===== src/rtl/cpu_pkg.sv =====
// Shared types and constants for the instruction fetch path.
package cpu_pkg;

    localparam int ADDR_W = 16;
    localparam int DATA_W = 16;
    localparam logic [ADDR_W-1:0] RESET_PC = 16'h0000;

    typedef enum logic [1:0] {
        IDLE  = 2'd0,
        REQ   = 2'd1,
        FLUSH = 2'd2
    } fetch_state_t;

endpackage


===== src/rtl/instr_fetch_unit_fetch_buffer.sv =====
// Two-entry in-order instruction buffer. Entry 0 is the head (IR) and
// entry 1 the prefetch slot. Each entry carries the word and its address.
module fetch_buffer
    import cpu_pkg::*;
(
    input  logic              clk,
    input  logic              reset,
    input  logic              push_i,
    input  logic              pop_i,
    input  logic              clear_i,
    input  logic [DATA_W-1:0] push_data_i,
    input  logic [ADDR_W-1:0] push_pc_i,
    output logic [1:0]        occ_o,
    output logic [DATA_W-1:0] head_data_o,
    output logic [ADDR_W-1:0] head_pc_o
);

    logic [DATA_W-1:0] data0_q, data1_q;
    logic [ADDR_W-1:0] pc0_q, pc1_q;
    logic [1:0]        occ_q;

    // Entry storage: clear wins, then pop/push; a pop shifts the prefetch into the head.
    always_ff @(posedge clk or posedge reset) begin
        if (reset) begin
            occ_q   <= 2'd0;
            data0_q <= '0;
            data1_q <= '0;
            pc0_q   <= RESET_PC;
            pc1_q   <= RESET_PC;
        end else if (clear_i) begin
            occ_q <= 2'd0;
        end else begin
            case ({push_i, pop_i})
                2'b11: begin
                    if (occ_q == 2'd2) begin
                        data0_q <= data1_q;
                        pc0_q   <= pc1_q;
                        data1_q <= push_data_i;
                        pc1_q   <= push_pc_i;
                    end else begin
                        data0_q <= push_data_i;
                        pc0_q   <= push_pc_i;
                    end
                end
                2'b01: begin
                    // Only shift when the prefetch slot holds a real word so a
                    // drained head keeps its last value rather than stale data.
                    if (occ_q == 2'd2) begin
                        data0_q <= data1_q;
                        pc0_q   <= pc1_q;
                    end
                    occ_q <= occ_q - 2'd1;
                end
                2'b10: begin
                    if (occ_q == 2'd0) begin
                        data0_q <= push_data_i;
                        pc0_q   <= push_pc_i;
                    end else begin
                        data1_q <= push_data_i;
                        pc1_q   <= push_pc_i;
                    end
                    occ_q <= occ_q + 2'd1;
                end
                default: ;
            endcase
        end
    end

    assign occ_o       = occ_q;
    assign head_data_o = data0_q;
    assign head_pc_o   = pc0_q;

endmodule


===== src/rtl/instr_fetch_unit.sv =====
// Instruction fetch unit: owns the PC, fetches words over a req/ack
// handshake, buffers IR + one prefetch and hands IR to the control FSM.
module instr_fetch_unit
    import cpu_pkg::*;
(
    input  logic              clk,
    input  logic              reset,
    output logic              mem_req_o,
    output logic [ADDR_W-1:0] mem_addr_o,
    input  logic              mem_ack_i,
    input  logic [DATA_W-1:0] mem_rdata_i,
    output logic [DATA_W-1:0] ir_o,
    output logic              ir_valid_o,
    input  logic              ir_ready_i,
    output logic [ADDR_W-1:0] ir_pc_o,
    output logic [ADDR_W-1:0] ir_pc_next_o,
    input  logic              redirect_en_i,
    input  logic [ADDR_W-1:0] redirect_pc_i
);

    fetch_state_t      state_q;
    logic              mem_req_q;
    logic [ADDR_W-1:0] fetch_pc_q;
    logic [ADDR_W-1:0] mem_addr_q;

    logic [1:0]        occ;
    logic              consume;
    logic              push;
    logic              ack;
    logic [1:0]        space;

    // An ack only counts while a request is actually on the bus.
    assign ack     = mem_ack_i & mem_req_q;
    assign consume = ir_valid_o & ir_ready_i & ~redirect_en_i;
    assign push    = (state_q == REQ) & ack & ~redirect_en_i;
    assign space   = 2'd2 - occ + {1'b0, consume};

    fetch_buffer u_buf (
        .clk         (clk),
        .reset       (reset),
        .push_i      (push),
        .pop_i       (consume),
        .clear_i     (redirect_en_i),
        .push_data_i (mem_rdata_i),
        .push_pc_i   (mem_addr_q),
        .occ_o       (occ),
        .head_data_o (ir_o),
        .head_pc_o   (ir_pc_o)
    );

    // Fetch FSM with registered request/address; redirect has top priority.
    always_ff @(posedge clk or posedge reset) begin
        if (reset) begin
            state_q    <= IDLE;
            mem_req_q  <= 1'b0;
            fetch_pc_q <= RESET_PC;
            mem_addr_q <= RESET_PC;
        end else begin
            case (state_q)
                IDLE: begin
                    if (redirect_en_i) begin
                        fetch_pc_q <= redirect_pc_i;
                        mem_addr_q <= redirect_pc_i;
                        state_q    <= REQ;
                        mem_req_q  <= 1'b1;
                    end else if (space != 2'd0) begin
                        mem_addr_q <= fetch_pc_q;
                        state_q    <= REQ;
                        mem_req_q  <= 1'b1;
                    end
                end
                REQ: begin
                    if (redirect_en_i) begin
                        fetch_pc_q <= redirect_pc_i;
                        if (ack) begin
                            mem_addr_q <= redirect_pc_i;
                        end else begin
                            // Outstanding request must complete at its original address.
                            state_q <= FLUSH;
                        end
                    end else if (ack) begin
                        fetch_pc_q <= fetch_pc_q + 1'b1;
                        if (space > 2'd1) begin
                            mem_addr_q <= fetch_pc_q + 1'b1;
                        end else begin
                            state_q   <= IDLE;
                            mem_req_q <= 1'b0;
                        end
                    end
                end
                FLUSH: begin
                    if (redirect_en_i) begin
                        fetch_pc_q <= redirect_pc_i;
                    end
                    if (ack) begin
                        state_q    <= REQ;
                        mem_addr_q <= redirect_en_i ? redirect_pc_i : fetch_pc_q;
                    end
                end
                default: begin
                    state_q   <= IDLE;
                    mem_req_q <= 1'b0;
                end
            endcase
        end
    end

    assign mem_req_o    = mem_req_q;
    assign mem_addr_o   = mem_addr_q;
    assign ir_valid_o   = (occ != 2'd0);
    assign ir_pc_next_o = ir_pc_o + 1'b1;

endmodule


===== config.mk =====
export PLATFORM = ihp-sg13g2
export DESIGN_NAME = instr_fetch_unit
export DESIGN_NICKNAME = d
export VERILOG_FILES = /design/src/rtl/cpu_pkg.sv /design/src/rtl/instr_fetch_unit_fetch_buffer.sv /design/src/rtl/instr_fetch_unit.sv
export SDC_FILE = /design/constraint.sdc
export NUM_CORES = 1
export LEC_CHECK = 0
export BUFFER_PORTS_ARGS = -buffer_cell sg13g2_buf_2
export CAP_MARGIN = 20
export CORE_MARGIN = 20
export CORE_UTILIZATION = 51
export DETAILED_ROUTE_END_ITERATION = 6
export GPL_TIMING_DRIVEN = 0
export PLACE_DENSITY_LB_ADDON = 0.12
export SLEW_MARGIN = 10
export SYNTH_ARGS = -nofsm -noshare
export SYNTH_HDL_FRONTEND = slang
export SYNTH_SLANG_ARGS = --single-unit

===== constraint.sdc =====
create_clock -name clk -period 4.2 [get_ports clk]
set_clock_uncertainty 0.1 [all_clocks]
set_input_delay 0.21 -clock clk [delete_from_list [all_inputs] [get_ports clk]]
set_output_delay 0.21 -clock clk [all_outputs]
set_load 0.005 [all_outputs]

## Word-level counts from Yosys, hierarchy flattened

Cells that the tools add are included.

| word-level totals | value |
|---|---|
| register bits | 101 |
| bits of input ports | 37 |

| cells by class | value |
|---|---|
| $add $sub $neg | 6 |
| order comparisons | 1 |
| equal/unequal tests | 19 |
| mux-type cells | 42 |
| bitwise gates (word level) | 7 |
| reduce and logical (&&, ||, !) cells | 16 |

Operators by type and width:

| kind | number |
|---|---|
| $mux 16 | 20 |
| $pmux 16 s3 | 3 |
| $pmux 16 s2 | 3 |
| $add 16x1->16 const B | 2 |
| $mux 2 | 8 |
| $reduce_and 5->1 | 3 |
| $ne 3x3->1 const B | 4 |
| $ne 2x2->1 const B | 5 |
| $reduce_bool 3->1 | 3 |
| $eq 2x2->1 const B | 4 |
| $reduce_and 4->1 | 2 |
| $reduce_bool 2->1 | 4 |
| $ne 2x1->1 const B | 3 |
| $pmux 2 s3 | 1 |
| $and 1x1->1 | 5 |
| $mux 1 | 5 |
| $eq 2x1->1 const B | 2 |
| $logic_not 2->1 | 2 |
| $pmux 2 s2 | 1 |
| $ne 3x2->1 const B | 1 |
| $pmux 1 s3 | 1 |
| $add 2x1->2 | 1 |
| $add 2x1->2 const B | 1 |
| $gt 2x1->1 const B | 1 |
| 5 further kinds | 6 |

## Logic depth before layout (Yosys ltp)

Gate-level depths: netlist of run 1.

| depth | value |
|---|---|
| depth in word-level cells | 9 |
| gate-level depth with buffers | 9 |

## Hierarchy

A second synthesis of run 1 with hierarchy kept.

| unflattened totals | value |
|---|---|
| cell total of the unflattened synthesis | 462 |
| area, all modules | 9,683.2 µm² |

By module, submodules not included:

| module | instances | cells each | area an instance (µm²) | sequential area each (µm²) |
|---|---|---|---|---|
| fetch_buffer | 1 | 191 | 5,417.8 | 3,233.3 |
| instr_fetch_unit | 1 | 271 | 4,265.4 | 1,714.6 |

## Worst setup path before layout of run 1

Ideal clock, no wire load.

| path | value |
|---|---|
| kind | input to register |
| start point | input redirect_en_i |
| end point | register u_buf.pc0_q[5], in the netlist u_buf.head_pc_o[5] |
| arrival time | 1.168 ns |
| path slack | 2.810 ns |
| stages | 9 |
| buffers on the path | 4 |
| cell sequence | buf_8 -> nand3b_1 -> or2_1 -> buf_4 -> a22oi_1 -> buf_4 -> buf_8 -> mux2_1 -> mux2_1 |

| between the ends | value |
|---|---|
| cells in the longest elaborated chain, start to end | 5 |
| elaborated cells on any way between the ends | 11 |
| classes of those cells | eq/ne: 5; mux: 1; bitwise: 3; reduce/logical: 2 |

Ends and longest elaborated chain:

| item | RTL line | RTL |
|---|---|---|
| start, declared | instr_fetch_unit.sv:17 | `input logic redirect_en_i,` |
| $not 1->1 (no source line) (*) | - |  |
| $and 1x1->1 (on tied branches) | instr_fetch_unit.sv:34, instr_fetch_unit.sv:35 |  |
| $eq 2x2->1 or $eq 2x1->1 (tied branches) | instr_fetch_unit_fetch_buffer.sv:33 | `case ({push_i, pop_i})` |
| $ne 2x1->1 (no source line) or $reduce_bool 3->1 (tied branches) | - |  |
| $reduce_and 4->1 (no source line) | - |  |
| end signal, assigned | instr_fetch_unit_fetch_buffer.sv:37 | `pc0_q <= pc1_q;` |
| end signal, assigned | instr_fetch_unit_fetch_buffer.sv:42 | `pc0_q <= push_pc_i;` |
| end signal, assigned | instr_fetch_unit_fetch_buffer.sv:50 | `pc0_q <= pc1_q;` |
| end, declared | instr_fetch_unit_fetch_buffer.sv:19 | `logic [ADDR_W-1:0] pc0_q, pc1_q;` |

Every way passes the cells marked *; elsewhere a longest branch is shown, timed or not.
A chain may end at the register's enable or synchronous reset.

## Final worst setup path of run 1

| path | value |
|---|---|
| start point | register u_buf.pc0_q[0], in the netlist u_buf.head_pc_o[0] |
| end point | output ir_pc_next_o[15] |

| between the ends | value |
|---|---|
| cells in the longest elaborated chain, start to end | 1 |

Ends and longest elaborated chain:

| item | RTL line | RTL |
|---|---|---|
| $add 16x1->16 | instr_fetch_unit.sv:111 | `assign ir_pc_next_o = ir_pc_o + 1'b1;` |
| end, declared | instr_fetch_unit.sv:16 | `output logic [ADDR_W-1:0] ir_pc_next_o,` |

No other way between the ends.

==> flow_summary.yaml, run 1 <==
critical_path:
  crit_fanout: 7
  r2r_slack_ns: 2.41
  crit_buf_inv: 3
  path_delay_family: "simple AND/OR/NAND/NOR gates"
  cp-start-kind: "flop"
  crit_slowest_cell: "nand4_1"
  reg2reg_to: "u_buf.pc1_q[9]"
  cp_data_required_time_ns: 3.89
  cp.arrival_ns: 1.59
  critPathCaptureType: "output port"
  worstRegToRegCells: 7
  crit_type: "reg2out"
  reg2reg_from: "mem_req_o"
  crit_chain: "buf_1, nand4_1, nor2_1, and2_1, buf_1, nand4_1, xnor2_1, buf_2"
  max_stage_delay_ns: 0.19
grt:
  grt_pass1_wl_mm: 32.42
  gr-total-overflow: 0
  grtUsageTotal_pct: 8.672
  grt_max_degree: 17
  grt_pass1_vias: 4615
  antenna_found_initial: 0
finish:
  instances_no_fill: 683
  antenna_cells: 0
  layout.nets: 711
  syn_to_final_growth_pct: 21.38
  final_common_cell: "mux2_1"
  drive_gt1_share_pct: 22.11
  layout_common_cells: "mux2_1, buf_2, dfrbpq_1"
pwr:
  p_seq_share_pct: 50.6
  comb_power_share_pct: 28.4
  total_power_uw: 4180
  switching_power_uw: 1016
  p_int_uw: 3164
  leakage_uw: 0.5274
  clkPwrFrac_pct: 21.0
  power_density_nw_per_um2: 341.9
  netSwitchingFraction_pct: 24.30
  ir_drop_uv: 3484
hold_path:
  hp-start: "mem_rdata_i[15]"
  hold_path_class: "in2reg"
  holdPathStages: 2
  worstHoldEndpoint: "u_buf.data1_q[15]"
synthesis:
  synthTopCellsByArea: "dfrbpq_1, mux2_1, xnor2_1"
  seq_area_frac_synth_pct: 49.13
  ys_ff_latch: 101
  postSynthAreaPerCell_um2: 19.90
  synth_cells: 506
  synth_nets: 543
  yosysTopAreaCell: "dfrbpq_1"
  yosysWarnings: 1
  synth_cell_types: 30
  syn_area_um2: 10070
  yosys.area.top_type_share_pct: 49.13
floorplan:
  core_um2: 19070
  taps: 0
  boundaryPins: 103
  die_w_um: 180.5
  die-area_um2: 32590
  start_util_pct: 52.81
  dieHeight_um: 180.5
  rows: 36
clocking:
  cts_buffers: 17
  cts_resized: 0
  clk_latency_ns: 0.30
  cts_tree: "built"
  cts.path.max_buffers: 2
  cts_setup_buffers: 0
  cts_hold_buf: 6
  path_clk_slew_ns: 0.03
  root_buffer: "buf_8"
  cts_sinks: 101
  cts_htree_levels: 4
place:
  gp_congestion: 0.5667
  pre_cts_ws_ns: 2.314
  dp.cells: 646
  io_buffers: 100
  dp_hpwl_mm: 16.19
route:
  dr.pass1.iters: 4
  drtIter0Drc: 204
  vias: 4304
  wl_per_cell_um: 29.99
  avgViaCountPerCell: 6.302
  ant_nets: 0
  metal2Wirelength_mm: 10.73
  wl_mm: 20.48
  drc_errors: 0
  wl_metal4_um: 407
  wl_metal3_mm: 9.344
sta:
  finalMaxSlewViolations: 0
  rsz0062_at_grt: "false"
  post-route-period-util_pct: 45.24
  max_freq_ghz: 0.5262
  tightest_slew_ns: 0.4290
  fin_ws_ns: 2.300
  setup_viol: 0
  finalHoldViolCount: 0
  whs_ns: 0.01324
  slew_headroom_pct: 82.89
  setup_tns_ns: 0
  min_period_ns: 1.900
  fanout_violations: 1
status:
  status: "complete, but fails checks"
  failed_checks: "fanout limit"
flow_run:
  cap_violations: 0
## logic make-up after synthesis
| group | Yosys count | synth area share [%] |
|---|---|---|
| muxes | 125 | 22.52 |
| xor gates and xnor gates | 28 | 4.035 |
| DFF | 101 | 49.13 |
| AOI/OAI and AO/OA | 64 | 6.265 |
| and+or+nand+nor | 124 | 11.17 |
| buffers and inverters | 64 | 6.882 |
## routing by layer
layer	vias up	part of all wire, %	GRT usage (%)
Metal1	2209	-	-
Metal2	2007	52	21.25
Metal3	88	46	14.11
Metal4	0	2.0	0.1509
Metal5	-	0	0
## cells in the mapped netlist
library cell    n
o21ai_1        33
and2_1          7
nand4_1         9
a221oi_1        4
nor3_1         11
a21oi_1        13
buf_8          12
nand3_1        13
nand2b_2        1
inv_1          22
nor2_1         22
mux2_1        125
buf_1          11
dfrbpq_1      101
xor2_1          6
xnor2_1        22
a21o_1          2
a22oi_1        12
nor4_1         10
and3_1          1
nand3b_1        2
nor3_2          2
nor2b_1         6
or4_1           2
or2_1           5
nand2_1        26
or3_1           3
nand2b_1        4
buf_2          12
buf_4           7
## area by class of cell
type | count | area (um2)
fillers | 915 | 6848
flip-flops and latches | 101 | 4948
multi-input cells | 341 | 4431
repair buffers | 149 | 1344
clock buffers | 17 | 749.3
plain buffers | 42 | 573.4
inverters | 22 | 119.8
clock inverters | 11 | 59.88
## stage by stage
stage | instance area [um2] | utilization (%)
finish | 12230 | 64.10
global route | 12230 | 64.10
CTS | 12180 | 63.84
detailed placement | 11270 | 59.08
global placement | 10980 | 57.56
floorplan | 10070 | -
## power by group through the flow
stage	logic, uW	clock network (uW)	registers (uW)
after CTS	1200	887	2120
final	1190	877	2110
after floorplan	765	0	2080
after global routing	1300	924	2160
after detailed placement	1190	0	2130
after global placement	1140	0	2120
## registers in the layout, indices dropped and copies added, names as in the netlist
register           cells
fetch_pc_q            16
mem_addr_o            16
u_buf.data1_q         16
u_buf.head_data_o     16
u_buf.head_pc_o       16
u_buf.pc1_q           16
state_q                2
u_buf.occ_o            2
mem_req_o              1
## worst max path at each step
stage | startpoint | to | slack (ns) | depth (start not counted)
detailed placement | redirect_en_i | fetch_pc_q[9] | 2.31 | 10
global route | u_buf.head_pc_o[0] | ir_pc_next_o[15] | 2.08 | 8
CTS | u_buf.head_pc_o[0] | ir_pc_next_o[15] | 2.27 | 8
floorplan | reset | fetch_pc_q[0] | 1.94 | 1
global placement | reset | u_buf.head_data_o[14] | 1.19 | 2
finish | u_buf.head_pc_o[0] | ir_pc_next_o[15] | 2.30 | 8
(Power assumes the default switching activity.)
==> run 2: changes to the inputs <==
Clock period 4.2 ns to 1.55 ns, I/O delays scaled along.
==> run 2 against run 1 <==
Net effect:
- the run still ends with fanout limit unresolved
- count of clock-buffer cells in the layout unchanged
- sequential power increased to 2.7 times the previous value
- critical path depth unchanged
- power rose to 2.8 times the previous value
- die area unchanged
- worst setup slack worse by 2.3 ns
- non-clock buffer count up 41
- clock power rose to 2.7 times the previous value
- critical path type is now reg2reg
- critical endpoint is now mem_addr_o[11]
- largest power group unchanged
- highest routed layer unchanged
==> flow_summary.yaml, run 2 (synthesis gave the netlist of run 1 again) <==
sta:
  max_freq_ghz: 0.6582
  min_period_ns: 1.519
  finalHoldViolCount: 0
  fin_ws_ns: 0.03079
  fanout_violations: 1
  rsz0062_at_grt: "true"
  slew_headroom_pct: 82.52
  tightest_slew_ns: 0.4384
  setup_viol: 0
  post-route-period-util_pct: 98.01
  finalMaxSlewViolations: 0
floorplan:
  taps: 0
  core_um2: 19070
  rows: 36
  start_util_pct: 52.81
  die-area_um2: 32590
  dieHeight_um: 180.5
  die_w_um: 180.5
  boundaryPins: 103
pwr:
  ir_drop_uv: 10190
  total_power_uw: 11540
  leakage_uw: 0.4947
  power_density_nw_per_um2: 892.4
hold_path:
  hold_path_class: "in2reg"
grt:
  grt_pass1_vias: 4579
  antenna_found_initial: 0
  grtUsageTotal_pct: 8.365
  grt_max_degree: 17
  gr-total-overflow: 0
  grt_pass1_wl_mm: 31.54
clocking:
  cts.path.max_buffers: 2
  path_clk_slew_ns: 0.03
  cts_sinks: 101
  cts_tree: "built"
  cts_buffers: 17
  root_buffer: "buf_8"
  clk_latency_ns: 0.29
  cts_htree_levels: 4
critical_path:
  cp-start-kind: "flop"
  crit_top_cell: "mux2_1"
  crit_chain: "buf_8, nand2b_2, buf_4, buf_1, nor4_1, xnor2_1, mux2_1, mux2_1"
  crit_slowest_cell: "nor4_1"
  critPathCaptureType: "flop"
  crit_fanout: 8
  cp_data_required_time_ns: 1.62
  crit_type: "reg2reg"
  max_stage_delay_ns: 0.32
  cp.arrival_ns: 1.59
place:
  dp.cells: 645
  placed_area_um2: 11260
  io_buffers: 100
  dp_hpwl_mm: 15.77
  gp_congestion: 0.5599
  pre_cts_ws_ns: -0.2683
route:
  ant_nets: 0
  dr.pass1.iters: 4
  drtIter0Drc: 260
  vias: 4375
  wl_mm: 20.52
  wl_per_cell_um: 28.35
  drc_errors: 0
  avgViaCountPerCell: 6.043
finish:
  utilization_pct: 67.78
  fill_cells: 876
  layout_common_cells: "mux2_1, buf_2, dfrbpq_1"
  antenna_cells: 0
  stdcell_area_um2: 12930
  final_common_cell: "mux2_1"
  instances_no_fill: 724
  layout.nets: 752
  drive_gt1_share_pct: 25.55
  syn_to_final_growth_pct: 28.36
status:
  status: "complete, but fails checks"
  failed_checks: "fanout limit"
flow_run:
  cap_violations: 0
run 2: cell types whose count changed in the layout (fill, tap and decap cells not counted), moves of 3 or more:
| cell | previous run | this run |
|---|---|---|
| dfrbpq_2 | 0 | 9 |
| dfrbpq_1 | 101 | 92 |
| buf_1 | 51 | 54 |
| buf_2 | 112 | 119 |
| buf_8 | 13 | 21 |
| dlygate4sd3_1 | 9 | 30 |
run 2: where the power goes:
part	internal (uW)	switching, uW
clock network	1570	786
logic	2010	1420
registers	5180	578
run 2: repair_timing:
action / 4_1_cts / 5_1_grt
setup buffers: 6 / 18
endpoints found under the hold margin: 52 / 0
gates cloned: 0 / 0
hold buffers: 30 / 0
gates resized for setup: 24 / 23
endpoints found under the setup margin: 70 / 71
pin swaps: 4 / 12
run 2: metrics by stage:
stage          hold WS [ns]  setup TNS, ns
2_1_floorplan        0.1066              0
3_3_place_gp         0.1759         -14.62
3_5_place_dp         0.1787         -11.94
4_1_cts            0.007074              0
5_1_grt             0.02098        -0.1560
6_report            0.01551              0
run 2: area by class of cell:
cell class	instances	area, um2	share of cell area [%]
Multi-Input combinational cell	341	4469	34.57
Clock buffer	17	749.3	5.796
Timing Repair Buffer	193	1974	15.27
Sequential cell	101	4964	38.40
Inverter	22	121.6	0.9404
Clock inverter	11	59.88	0.4632
Buffer	39	589.7	4.561
run 2: per-layer routing:
metal   part of all wire (%)  up-vias  global-route usage (%)  routed length [um]
Metal4                   2.6        0                  0.1235                 538
Metal3                    45       89                   13.15                9167
Metal2                    53     1999                   21.12               10820
Metal5                     0        -                       0                   0
Metal1                     -     2287                       -                   -
run 2: worst paths after layout:
check,from,endpoint,slack (ns),cells after the start
max,state_q[0],mem_addr_o[11],0.03,8
min,redirect_pc_i[5],mem_addr_o[5],0.02,4
max reg2reg,state_q[0],mem_addr_o[11],0.03,8
min reg2reg,u_buf.head_data_o[7],u_buf.head_data_o[7],0.22,1
max in group asynchronous,reset,u_buf.data1_q[2],0.69,5
min in group asynchronous,reset,u_buf.pc1_q[15],0.08,3
run 2: critical path: cells and delay by family, from the launching register on:
family                 cells  cell delay, ns
XOR/XNOR                   1            0.16
buffers and inverters      3            0.33
flip-flops                 1            0.19
multiplexers               2            0.25
AND/OR/NAND/NOR            2            0.38
